**config.mk**
```make
export PLATFORM = ihp-sg13g2
export DESIGN_NAME = vga_timing_gen_flat
export DESIGN_NICKNAME = d
export VERILOG_FILES = /design/src/rtl/vga_timing_gen_pkg.sv /design/src/rtl/vga_timing_gen_if.sv /design/src/rtl/vga_timing_gen_sync_delay_line.sv /design/src/rtl/vga_timing_gen.sv /design/src/flat_wrapper.sv
export SDC_FILE = /design/constraint.sdc
export NUM_CORES = 1
export LEC_CHECK = 0
export ABC_AREA = 0
export BUFFER_PORTS_ARGS = -buffer_cell sg13g2_buf_2
export CORE_MARGIN = 22
export CORE_UTILIZATION = 35
export DETAILED_ROUTE_END_ITERATION = 7
export PLACE_DENSITY = 0.65
export SKIP_LAST_GASP = 1
export SYNTH_ARGS = -nofsm -noshare
export SYNTH_HDL_FRONTEND = slang
export SYNTH_HIERARCHICAL = 1
export SYNTH_SLANG_ARGS = --single-unit
```
**constraint.sdc**
```tcl
create_clock -name clk_0 -period 3.59 [get_ports clk_0]
set_input_delay 0.359 -clock clk_0 [delete_from_list [all_inputs] [get_ports clk_0]]
set_output_delay 0.359 -clock clk_0 [all_outputs]
set_load 0.03 [all_outputs]
```
**src/rtl/vga_timing_gen_pkg.sv**
```systemverilog
// Shared VGA 640x480@60 timing constants, sync polarity and run-state type.
// Scene blocks import H_VIDEO/V_VIDEO from here instead of restating them.
package vga_timing_pkg;

  localparam int H_VIDEO = 640;
  localparam int H_FP    = 16;
  localparam int H_SYNC  = 96;
  localparam int H_BP    = 48;
  localparam int V_VIDEO = 480;
  localparam int V_FP    = 10;
  localparam int V_SYNC  = 2;
  localparam int V_BP    = 33;

  localparam int H_TOTAL = H_VIDEO + H_FP + H_SYNC + H_BP;
  localparam int V_TOTAL = V_VIDEO + V_FP + V_SYNC + V_BP;

  localparam logic SYNC_ACTIVE = 1'b0;

  typedef enum logic {
    IDLE = 1'b0,
    RUN  = 1'b1
  } run_state_t;

  // 11-bit compare so a window ending exactly at 1024 still works.
  function automatic logic in_window(input logic [9:0] pos, input int lo, input int len);
    logic [10:0] p;
    p = {1'b0, pos};
    return (p >= 11'(lo)) && (p < 11'(lo + len));
  endfunction

endpackage

```
**src/rtl/vga_timing_gen_if.sv**
```systemverilog
// Raster timing bundle from the timing generator to the scene renderers.
interface vga_timing_gen_if;

  logic [9:0] pixel_x;
  logic [9:0] pixel_y;
  logic       video_on;
  logic       line_start;
  logic       frame_start;
  logic       hsync;
  logic       vsync;

  modport master (
    output pixel_x, pixel_y, video_on, line_start, frame_start, hsync, vsync
  );

  modport slave (
    input pixel_x, pixel_y, video_on, line_start, frame_start, hsync, vsync
  );

endinterface

```
**src/rtl/vga_timing_gen_sync_delay_line.sv**
```systemverilog
// Depth-N shift register for a sync pin; DEPTH 0 is a plain wire.
// Every stage resets to RESET_VAL so the pin idles inactive.
module sync_delay_line #(
  parameter int   DEPTH     = 1,
  parameter logic RESET_VAL = 1'b1
) (
  input  logic clk_0,
  input  logic rst,
  input  logic din,
  output logic dout
);

  generate
    if (DEPTH == 0) begin : g_pass
      assign dout = din;
    end else begin : g_shift
      logic [DEPTH-1:0] shift_reg;

      always_ff @(posedge clk_0 or negedge rst) begin
        if (!rst) begin
          shift_reg <= {DEPTH{RESET_VAL}};
        end else begin
          shift_reg[0] <= din;
          for (int i = 1; i < DEPTH; i++) begin
            shift_reg[i] <= shift_reg[i-1];
          end
        end
      end

      assign dout = shift_reg[DEPTH-1];
    end
  endgenerate

endmodule

```
**src/rtl/vga_timing_gen.sv**
```systemverilog
// VGA raster counter with registered decodes; hsync/vsync are delayed to line
// up with the scene's registered colour.
module vga_timing_gen
  import vga_timing_pkg::run_state_t, vga_timing_pkg::IDLE, vga_timing_pkg::RUN,
         vga_timing_pkg::in_window;
#(
  parameter int   H_VIDEO     = vga_timing_pkg::H_VIDEO,
  parameter int   H_FP        = vga_timing_pkg::H_FP,
  parameter int   H_SYNC      = vga_timing_pkg::H_SYNC,
  parameter int   H_BP        = vga_timing_pkg::H_BP,
  parameter int   V_VIDEO     = vga_timing_pkg::V_VIDEO,
  parameter int   V_FP        = vga_timing_pkg::V_FP,
  parameter int   V_SYNC      = vga_timing_pkg::V_SYNC,
  parameter int   V_BP        = vga_timing_pkg::V_BP,
  parameter logic SYNC_ACTIVE = vga_timing_pkg::SYNC_ACTIVE,
  parameter int   SYNC_DELAY  = 1
) (
  input  logic             clk_0,
  input  logic             rst,
  vga_timing_gen_if.master vga
);

  localparam logic [9:0] H_LAST = 10'(H_VIDEO + H_FP + H_SYNC + H_BP - 1);
  localparam logic [9:0] V_LAST = 10'(V_VIDEO + V_FP + V_SYNC + V_BP - 1);

  run_state_t state_reg, state_next;
  logic [9:0] x_reg, x_next;
  logic [9:0] y_reg, y_next;
  logic       video_on_reg, video_on_next;
  logic       line_start_reg, line_start_next;
  logic       frame_start_reg, frame_start_next;
  logic       hsync_raw_reg, hsync_raw_next;
  logic       vsync_raw_reg, vsync_raw_next;
  logic       hsync_dly, vsync_dly;

  // Decodes use the next counter values so they land with pixel_x/pixel_y.
  always_comb begin
    state_next = state_reg;
    x_next     = x_reg;
    y_next     = y_reg;
    case (state_reg)
      IDLE: begin
        state_next = RUN;
        x_next     = '0;
        y_next     = '0;
      end
      RUN: begin
        if (x_reg == H_LAST) begin
          x_next = '0;
          y_next = (y_reg == V_LAST) ? '0 : y_reg + 10'd1;
        end else begin
          x_next = x_reg + 10'd1;
        end
      end
      default: state_next = IDLE;
    endcase

    video_on_next    = (state_next == RUN)
                       && ({1'b0, x_next} < 11'(H_VIDEO))
                       && ({1'b0, y_next} < 11'(V_VIDEO));
    line_start_next  = (state_next == RUN) && (x_next == '0);
    frame_start_next = line_start_next && (y_next == '0);
    hsync_raw_next   = in_window(x_next, H_VIDEO + H_FP, H_SYNC) ? SYNC_ACTIVE : ~SYNC_ACTIVE;
    vsync_raw_next   = in_window(y_next, V_VIDEO + V_FP, V_SYNC) ? SYNC_ACTIVE : ~SYNC_ACTIVE;
  end

  always_ff @(posedge clk_0 or negedge rst) begin
    if (!rst) begin
      state_reg       <= IDLE;
      x_reg           <= '0;
      y_reg           <= '0;
      video_on_reg    <= 1'b0;
      line_start_reg  <= 1'b0;
      frame_start_reg <= 1'b0;
      hsync_raw_reg   <= ~SYNC_ACTIVE;
      vsync_raw_reg   <= ~SYNC_ACTIVE;
    end else begin
      state_reg       <= state_next;
      x_reg           <= x_next;
      y_reg           <= y_next;
      video_on_reg    <= video_on_next;
      line_start_reg  <= line_start_next;
      frame_start_reg <= frame_start_next;
      hsync_raw_reg   <= hsync_raw_next;
      vsync_raw_reg   <= vsync_raw_next;
    end
  end

  sync_delay_line #(.DEPTH(SYNC_DELAY), .RESET_VAL(~SYNC_ACTIVE)) u_hsync_dly (
    .clk_0 (clk_0),
    .rst   (rst),
    .din   (hsync_raw_reg),
    .dout  (hsync_dly)
  );

  sync_delay_line #(.DEPTH(SYNC_DELAY), .RESET_VAL(~SYNC_ACTIVE)) u_vsync_dly (
    .clk_0 (clk_0),
    .rst   (rst),
    .din   (vsync_raw_reg),
    .dout  (vsync_dly)
  );

  assign vga.pixel_x     = x_reg;
  assign vga.pixel_y     = y_reg;
  assign vga.video_on    = video_on_reg;
  assign vga.line_start  = line_start_reg;
  assign vga.frame_start = frame_start_reg;
  assign vga.hsync       = hsync_dly;
  assign vga.vsync       = vsync_dly;

endmodule

```
**src/flat_wrapper.sv**
```systemverilog
// flat-port wrapper written by rule: the top's interface ports become plain ports
module vga_timing_gen_flat import vga_timing_pkg::run_state_t, vga_timing_pkg::IDLE, vga_timing_pkg::RUN,
         vga_timing_pkg::in_window;
#(
  parameter int   H_VIDEO     = vga_timing_pkg::H_VIDEO,
  parameter int   H_FP        = vga_timing_pkg::H_FP,
  parameter int   H_SYNC      = vga_timing_pkg::H_SYNC,
  parameter int   H_BP        = vga_timing_pkg::H_BP,
  parameter int   V_VIDEO     = vga_timing_pkg::V_VIDEO,
  parameter int   V_FP        = vga_timing_pkg::V_FP,
  parameter int   V_SYNC      = vga_timing_pkg::V_SYNC,
  parameter int   V_BP        = vga_timing_pkg::V_BP,
  parameter logic SYNC_ACTIVE = vga_timing_pkg::SYNC_ACTIVE,
  parameter int   SYNC_DELAY  = 1
)
  (clk_0, rst, vga_pixel_x, vga_pixel_y, vga_video_on, vga_line_start, vga_frame_start, vga_hsync, vga_vsync);
  vga_timing_gen_if vga_i ();
  input  logic clk_0;
  input  logic rst;
  output wire logic [$bits(vga_i.pixel_x)-1:0] vga_pixel_x;
  output wire logic [$bits(vga_i.pixel_y)-1:0] vga_pixel_y;
  output wire logic [$bits(vga_i.video_on)-1:0] vga_video_on;
  output wire logic [$bits(vga_i.line_start)-1:0] vga_line_start;
  output wire logic [$bits(vga_i.frame_start)-1:0] vga_frame_start;
  output wire logic [$bits(vga_i.hsync)-1:0] vga_hsync;
  output wire logic [$bits(vga_i.vsync)-1:0] vga_vsync;
  assign vga_pixel_x = vga_i.pixel_x;
  assign vga_pixel_y = vga_i.pixel_y;
  assign vga_video_on = vga_i.video_on;
  assign vga_line_start = vga_i.line_start;
  assign vga_frame_start = vga_i.frame_start;
  assign vga_hsync = vga_i.hsync;
  assign vga_vsync = vga_i.vsync;
  vga_timing_gen #(.H_VIDEO(H_VIDEO), .H_FP(H_FP), .H_SYNC(H_SYNC), .H_BP(H_BP), .V_VIDEO(V_VIDEO), .V_FP(V_FP), .V_SYNC(V_SYNC), .V_BP(V_BP), .SYNC_ACTIVE(SYNC_ACTIVE), .SYNC_DELAY(SYNC_DELAY)) u_core (.clk_0(clk_0), .rst(rst), .vga(vga_i));
endmodule
```
==> flow_summary_export.csv, run 1 <==
group,metric,value,unit
worst_hold_path,hold_start,"u_core/hsync_raw_reg",
final_layout,fin_nets,202,
setup_path,cp.buffers_inverters,0,
logic_synthesis,synth_commonest_cells,"28 x dfrbpq_1, 18 x nor2_1, 11 x nand2_1, 11 x nand3_1, 11 x nor3_1",
logic_synthesis,yosys_register_bits,28,
logic_synthesis,synth_area,0.002732,sq mm
clock_network,cts_sinks,28,
global_route,antenna_found_initial,0,
power_and_ir_drop,sw_frac_of_total,13.83,%
setup_path,rr_worst_depth,6,
clock_network,htreeDepth,2,
logic_synthesis,yosysSeqAreaShare,50.20,%
placement,port-buffer-count,26,
setup_path,cp_num_cells,6,
die,die_h,132.4,microns
setup_path,required,3.65,ns
power_and_ir_drop,p_int,0.4786,mW
clock_network,cts_hold_buf,0,
timing,fin_crit_sh,45.65,%
setup_path,cp_cell_sequence,"nand3b_1 > or4_1 > nor3_2 > xor2_1 > nand3_1 > nor4_2",
placement,dpl.hpwl,3.730,mm
clock_network,cts-root-buf,"buf_4",
final_layout,n_fill_cell,481,
logic_synthesis,yosys_most_used_dff,"dfrbpq_1",
die,tapCellCount,0,
clock_network,cts_resized,0,
setup_path,cp-start-kind,"register",
power_and_ir_drop,powerDensity,184.3,mW/mm^2
timing,fin_skew,0.004689,ns
detailed_routing,first_pass_iters,4,
setup_path,endpoint_kind,"register",
global_route,grt_use_total,3.944,%
final_layout,diodes,0,
global_route,grt_pass1_vias,1264,
final_layout,area_growth,10.36,%
logic_synthesis,syn-num-nets,167,
clock_network,cts_setup_buffers,0,
logic_synthesis,yosysUniqueCellTypes,31,
detailed_routing,ant_nets,0,
logic_synthesis,synth_most_common_cell,"dfrbpq_1",
power_and_ir_drop,p_clk_share,20.4,%
clock_network,clock_tree.buffer_depth,2,
detailed_routing,wl_metal4,55,microns
worst_hold_path,hold_path_end,"u_core/u_hsync_dly/dout",
logic_synthesis,yosys_warnings,6,
setup_path,arrival,1.70,ns
setup_path,critPathSlowestCell,"or4_1",
timing,setup_viol,0,
die,coreArea,0.007637,sq mm
setup_path,ff2ff_setup_slack,1.95,ns
die,ios,27,
placement,routabilityCongestion,0.4917,
power_and_ir_drop,pwr-share-seq,76.4,%
logic_synthesis,postSynthAreaPerCell,16.56,sq um
setup_path,r2r-end,"u_core/vsync_raw_reg",
detailed_routing,wl,4.761,mm
setup_path,worstSetupPathType,"reg -> reg",
power_and_ir_drop,p_comb_share,3.2,%
timing,tightest_slew,0.3450,ns
global_route,grt_max_degree,9,
timing,drv_fanout,0,
clock_network,cts_tree,"done",
global_route,grt_pass1_wl,7.725,mm
worst_hold_path,hold_path.class,"reg -> reg",
timing,max_freq,610.2,MHz
logic_synthesis,synth_area_leader_cell,"dfrbpq_1",
timing,slew_violations,0,
die,dieArea,0.01752,sq mm
run_status,status,"completed",
setup_path,critical_path.top_delay_family,"simple AND/OR/NAND/NOR gates",
detailed_routing,wl_metal2,2.546,mm
global_route,gr-total-overflow,0,
final_layout,layout-drive-gt1-share,19.19,%
timing,slew_headroom,86.24,%
logic_synthesis,synthCells,165,
clock_network,clkSlewWorstSetupHoldPaths,0.05,ns
setup_path,worstReg2RegStart,"u_core/vga.pixel_x[9]",
detailed_routing,route.detailed.drc,0,
detailed_routing,wl_metal3,2.159,mm
timing,timing.hold.ws,0.2565,ns
final_layout,post-route-util,39.49,%
timing,hold_viol,0,
detailed_routing,dr.first_iter.drc_count,46,
clock_network,clk_latency,0.20,ns
power_and_ir_drop,p_sw,0.07685,mW
power_and_ir_drop,vdd_drop_max,1274,uV
timing,grt_setup_unrepaired,"no",
flow_run,drv_cap,0,
worst_hold_path,min_delay_path_depth,2,
setup_path,path_max_fanout,8,
detailed_routing,num_vias,1234,
logic_synthesis,synthTopCellsByArea,"dfrbpq_1 50%, nor2_1 4.8%, xnor2_1 3.7%",
setup_path,cp_slowest_stage_delay,0.36,ns
die,die_w,132.4,microns
clock_network,cts_buffers,5,
logic_synthesis,yosysTopAreaCellShare,50.20,%
timing,layout_min_cycle_time,1.639,ns
detailed_routing,vias_per_cell,6.232,
power_and_ir_drop,p_leak,299.1,nW
timing,tns,0,ns
detailed_routing,wl_per_cell,24.05,microns
die,initial_core_util,35.78,%
die,core.rowCount,23,
## per-layer routing
metal	vias to the layer above	part of all wire, %	GRT usage, %
Metal1	661	-	-
Metal2	562	53	9.898
Metal3	11	45	6.312
Metal4	0	1.2	0
Metal5	-	0	0
## tightest hold or removal path: cells and delay by family (launching register included)
family                 cells  cell delay [ns]
buffers and inverters      2             0.06
DFF                        1             0.17
## logic make-up (layout without fill, tap and decap cells)
kind of cell	Yosys count	in the layout	synth area share [%]
XOR/XNOR	13	13	6.906
AND/OR/NAND/NOR	82	82	28.09
multiplexers	2	2	1.328
AO/OA/AOI/OAI	19	19	6.972
other	1	1	0.2656
buffers and inverters	20	53	6.242
flip-flops	28	28	50.20
## worst max path at each step
stage / from / slack [ns] / end
3_3_place_gp: u_core/vga.pixel_x[0] / 2.03 / u_core/vsync_raw_reg
4_1_cts: u_core/vga.pixel_x[9] / 1.97 / u_core/vsync_raw_reg
3_5_place_dp: u_core/vga.pixel_x[9] / 1.99 / u_core/vsync_raw_reg
2_1_floorplan: u_core/vga.pixel_x[0] / 2.09 / u_core/vsync_raw_reg
5_1_grt: u_core/vga.pixel_x[9] / 1.83 / u_core/vsync_raw_reg
6_report: u_core/vga.pixel_x[9] / 1.95 / u_core/vsync_raw_reg
## final cells by class
| class | count | area [sq um] | area share [%] |
|---|---|---|---|
| inverters | 12 | 72.58 | 2.407 |
| repair buffers | 36 | 308.4 | 10.23 |
| flip-flops and latches | 28 | 1372 | 45.49 |
| clock buffers | 5 | 72.58 | 2.407 |
| multi-input cells | 116 | 1183 | 39.23 |
| tie cells | 1 | 7.258 | 0.2407 |
## stage by stage
stage | power, mW | std cells | setup slack, ns | instance area (sq um)
after global routing | 0.5709 | 198 | 1.828 | 3016
final | 0.5557 | 198 | 1.951 | 3016
after CTS | 0.5609 | 198 | 1.971 | 3016
after floorplan | 0.4391 | 165 | 2.085 | 2732
after global placement | 0.4484 | 193 | 2.028 | 2943
after detailed placement | 0.4487 | 193 | 1.993 | 2943
## placed cells by master (no fill, tap or decap), types with 3 or more instances in the layout
| master | count |
|---|---|
| nor3_1 | 11 |
| buf_1 | 10 |
| nand2_1 | 11 |
| nor4_1 | 7 |
| buf_4 | 5 |
| dfrbpq_1 | 28 |
| o21ai_1 | 7 |
| nand3_1 | 11 |
| nand4_1 | 5 |
| or2_1 | 4 |
| nor2_1 | 18 |
| or4_1 | 3 |
| and2_1 | 3 |
| inv_2 | 4 |
| xor2_1 | 6 |
| buf_2 | 26 |
| a21oi_1 | 8 |
| xnor2_1 | 7 |
| inv_1 | 8 |
## power groups by stage
| stage | combinational, mW | sequential [mW] | clock [mW] |
|---|---|---|---|
| final | 0.0175 | 0.425 | 0.113 |
| after global routing | 0.0196 | 0.425 | 0.127 |
| after CTS | 0.0181 | 0.425 | 0.118 |
| after detailed placement | 0.0180 | 0.431 | 0 |
| after global placement | 0.0180 | 0.430 | 0 |
| after floorplan | 0.00522 | 0.434 | 0 |
Power figures use the tool's default switching activity.
==> run 2, diff against run 1 <==
--- a/config.mk
+++ b/config.mk
@@ -10,7 +10,7 @@
 export CORE_MARGIN = 22
 export CORE_UTILIZATION = 35
 export DETAILED_ROUTE_END_ITERATION = 7
-export PLACE_DENSITY = 0.65
+export PLACE_DENSITY = 0.67
 export SKIP_LAST_GASP = 1
 export SYNTH_ARGS = -nofsm -noshare
 export SYNTH_HDL_FRONTEND = slang
==> constraint.sdc (replaced) <==
create_clock -name clk_0 -period 1.4 [get_ports clk_0]
set_input_delay 0.14 -clock clk_0 [delete_from_list [all_inputs] [get_ports clk_0]]
set_output_delay 0.14 -clock clk_0 [all_outputs]
set_load 0.03 [all_outputs]
==> flow_summary_export.csv, run 2 (same netlist as run 1, synthesis figures left out) <==
group,metric,value,unit
run_status,status,"completed",
power_and_ir_drop,p_comb_share,3.7,%
timing,drv_fanout,0,
final_layout,diodes,0,
die,core.rowCount,23,
flow_run,drv_cap,0,
die,coreArea,0.007637,sq mm
setup_path,worstSetupPathType,"reg -> reg",
die,tapCellCount,0,
global_route,gr-total-overflow,0,
global_route,grt_pass1_wl,7.668,mm
final_layout,regArea,0.001386,sq mm
placement,port-buffer-count,26,
clock_network,htreeDepth,2,
final_layout,layout-drive-gt1-share,22.12,%
clock_network,clk_latency,0.20,ns
detailed_routing,vias_per_cell,5.907,
global_route,grt_use_total,3.956,%
setup_path,endpoint_kind,"register",
power_and_ir_drop,powerDensity,449.6,mW/mm^2
clock_network,clock_tree.buffer_depth,2,
setup_path,path_max_fanout,6,
worst_hold_path,hold_path.class,"in -> async",
final_layout,mostFrequentLayoutCell,"buf_1",
timing,tightest_slew,0.2759,ns
power_and_ir_drop,vdd_drop_max,7199,uV
clock_network,cts_tree,"done",
die,ios,27,
setup_path,required,1.46,ns
detailed_routing,wl_metal4,159,microns
timing,tns,0,ns
power_and_ir_drop,sw_frac_of_total,14.45,%
placement,routabilityCongestion,0.4937,
global_route,grt_pass1_vias,1323,
clock_network,clkSlewWorstSetupHoldPaths,0.06,ns
setup_path,rr_worst_depth,7,
clock_network,cts_sinks,28,
timing,max_freq,756.4,MHz
power_and_ir_drop,p_clk_share,22.3,%
die,initial_core_util,35.78,%
final_layout,multi_input_area,0.001216,sq mm
setup_path,arrival,1.38,ns
setup_path,cp-start-kind,"register",
detailed_routing,wl,5.095,mm
final_layout,post-route-util,42.79,%
die,die_h,132.4,microns
detailed_routing,wl_per_cell,22.54,microns
power_and_ir_drop,p_int,1.257,mW
final_layout,area_growth,19.59,%
setup_path,ff2ff_setup_slack,0.08,ns
final_layout,final_cell_mix,"37 x buf_1, 27 x buf_2, 20 x dfrbpq_1",
detailed_routing,route.detailed.drc,0,
clock_network,cts-root-buf,"buf_4",
detailed_routing,first_pass_iters,4,
timing,hold_viol,0,
timing,slew_violations,0,
setup_path,r2r-end,"u_core/vga.frame_start",
detailed_routing,ant_nets,0,
detailed_routing,wl_metal3,2.479,mm
setup_path,worstReg2RegStart,"u_core/vga.pixel_x[8]",
final_layout,n_fill_cell,487,
timing,grt_setup_unrepaired,"yes",
placement,place_area,0.003068,sq mm
global_route,antenna_found_initial,0,
power_and_ir_drop,p_sw,0.2123,mW
final_layout,fin_nets,227,
placement,dpl.hpwl,3.943,mm
timing,fin_skew,0.009943,ns
timing,setup_viol,0,
detailed_routing,num_vias,1335,
timing,slew_headroom,89.00,%
detailed_routing,wl_metal2,2.456,mm
clock_network,cts_buffers,5,
die,die_w,132.4,microns
global_route,grt_max_degree,9,
timing,layout_min_cycle_time,1.322,ns
power_and_ir_drop,p_leak,282.3,nW
power_and_ir_drop,pwr-share-seq,74.0,%
final_layout,stdcell_area,0.003268,sq mm
timing,fin_crit_sh,94.43,%
power_and_ir_drop,finalPower,1.469,mW
die,dieArea,0.01752,sq mm
detailed_routing,dr.first_iter.drc_count,48,
[run 2: metal layers]
layer	vias up	GRT usage, %	part of all wire [%]
Metal5	-	0	0
Metal4	0	0	3.1
Metal3	24	6.980	49
Metal2	598	9.067	48
Metal1	713	-	-
[run 2: worst max-delay path by stage]
stage                              to  slack, ns                   from  cells after the start
6_report       u_core/vga.frame_start       0.08  u_core/vga.pixel_x[8]                      7
5_1_grt        u_core/vga.frame_start      -0.02  u_core/vga.pixel_x[8]                      7
4_1_cts        u_core/vga.frame_start      0.004  u_core/vga.pixel_x[8]                      7
3_5_place_dp   u_core/vga.frame_start      0.006  u_core/vga.pixel_x[1]                      7
3_3_place_gp   u_core/vga.frame_start       0.04  u_core/vga.pixel_x[8]                      7
2_1_floorplan     u_core/vga.video_on      -0.02  u_core/vga.pixel_x[5]                      9
[run 2: cell type report]
type,count,area share (%)
Clock buffer,8,2.887
Tie cell,1,0.2221
Inverter,12,2.221
Multi-Input combinational cell,116,37.20
Sequential cell,28,42.42
Timing Repair Buffer,61,15.05
[run 2: power by group through the flow]
| stage | registers (mW) | clock network [mW] | logic (mW) |
|---|---|---|---|
| after floorplan | 1.12 | 0 | 0.0134 |
| after global placement | 1.11 | 0 | 0.0504 |
| after detailed placement | 1.11 | 0 | 0.0500 |
| after CTS | 1.09 | 0.331 | 0.0502 |
| after global routing | 1.09 | 0.355 | 0.0602 |
| final | 1.09 | 0.327 | 0.0549 |
[run 2: worst max-delay path: stages (launching register included)]
cell and delay, ns:
dfrbpq_2 0.21, nand3b_1 0.13, buf_1 0.17, nor4_2 0.22, a21oi_1 0.11, o21ai_1 0.15
inv_1 0.06, nor4_1 0.13
[run 2: what timing repair did]
item                       4_1_cts  5_1_grt
setup endpoints to repair        0        3
resized for setup                0        3
setup buffers                    0       10
hold buffers                     0        0
[run 2: per-stage QoR]
step                std cells  hold slack, ns  setup slack (ns)
floorplan                 165          0.2370          -0.01635
global placement          208          0.2465           0.03928
detailed placement        208          0.2460          0.005578
CTS                       216          0.1834          0.004374
global route              226          0.1802          -0.02108
finish                    226          0.1856           0.07798
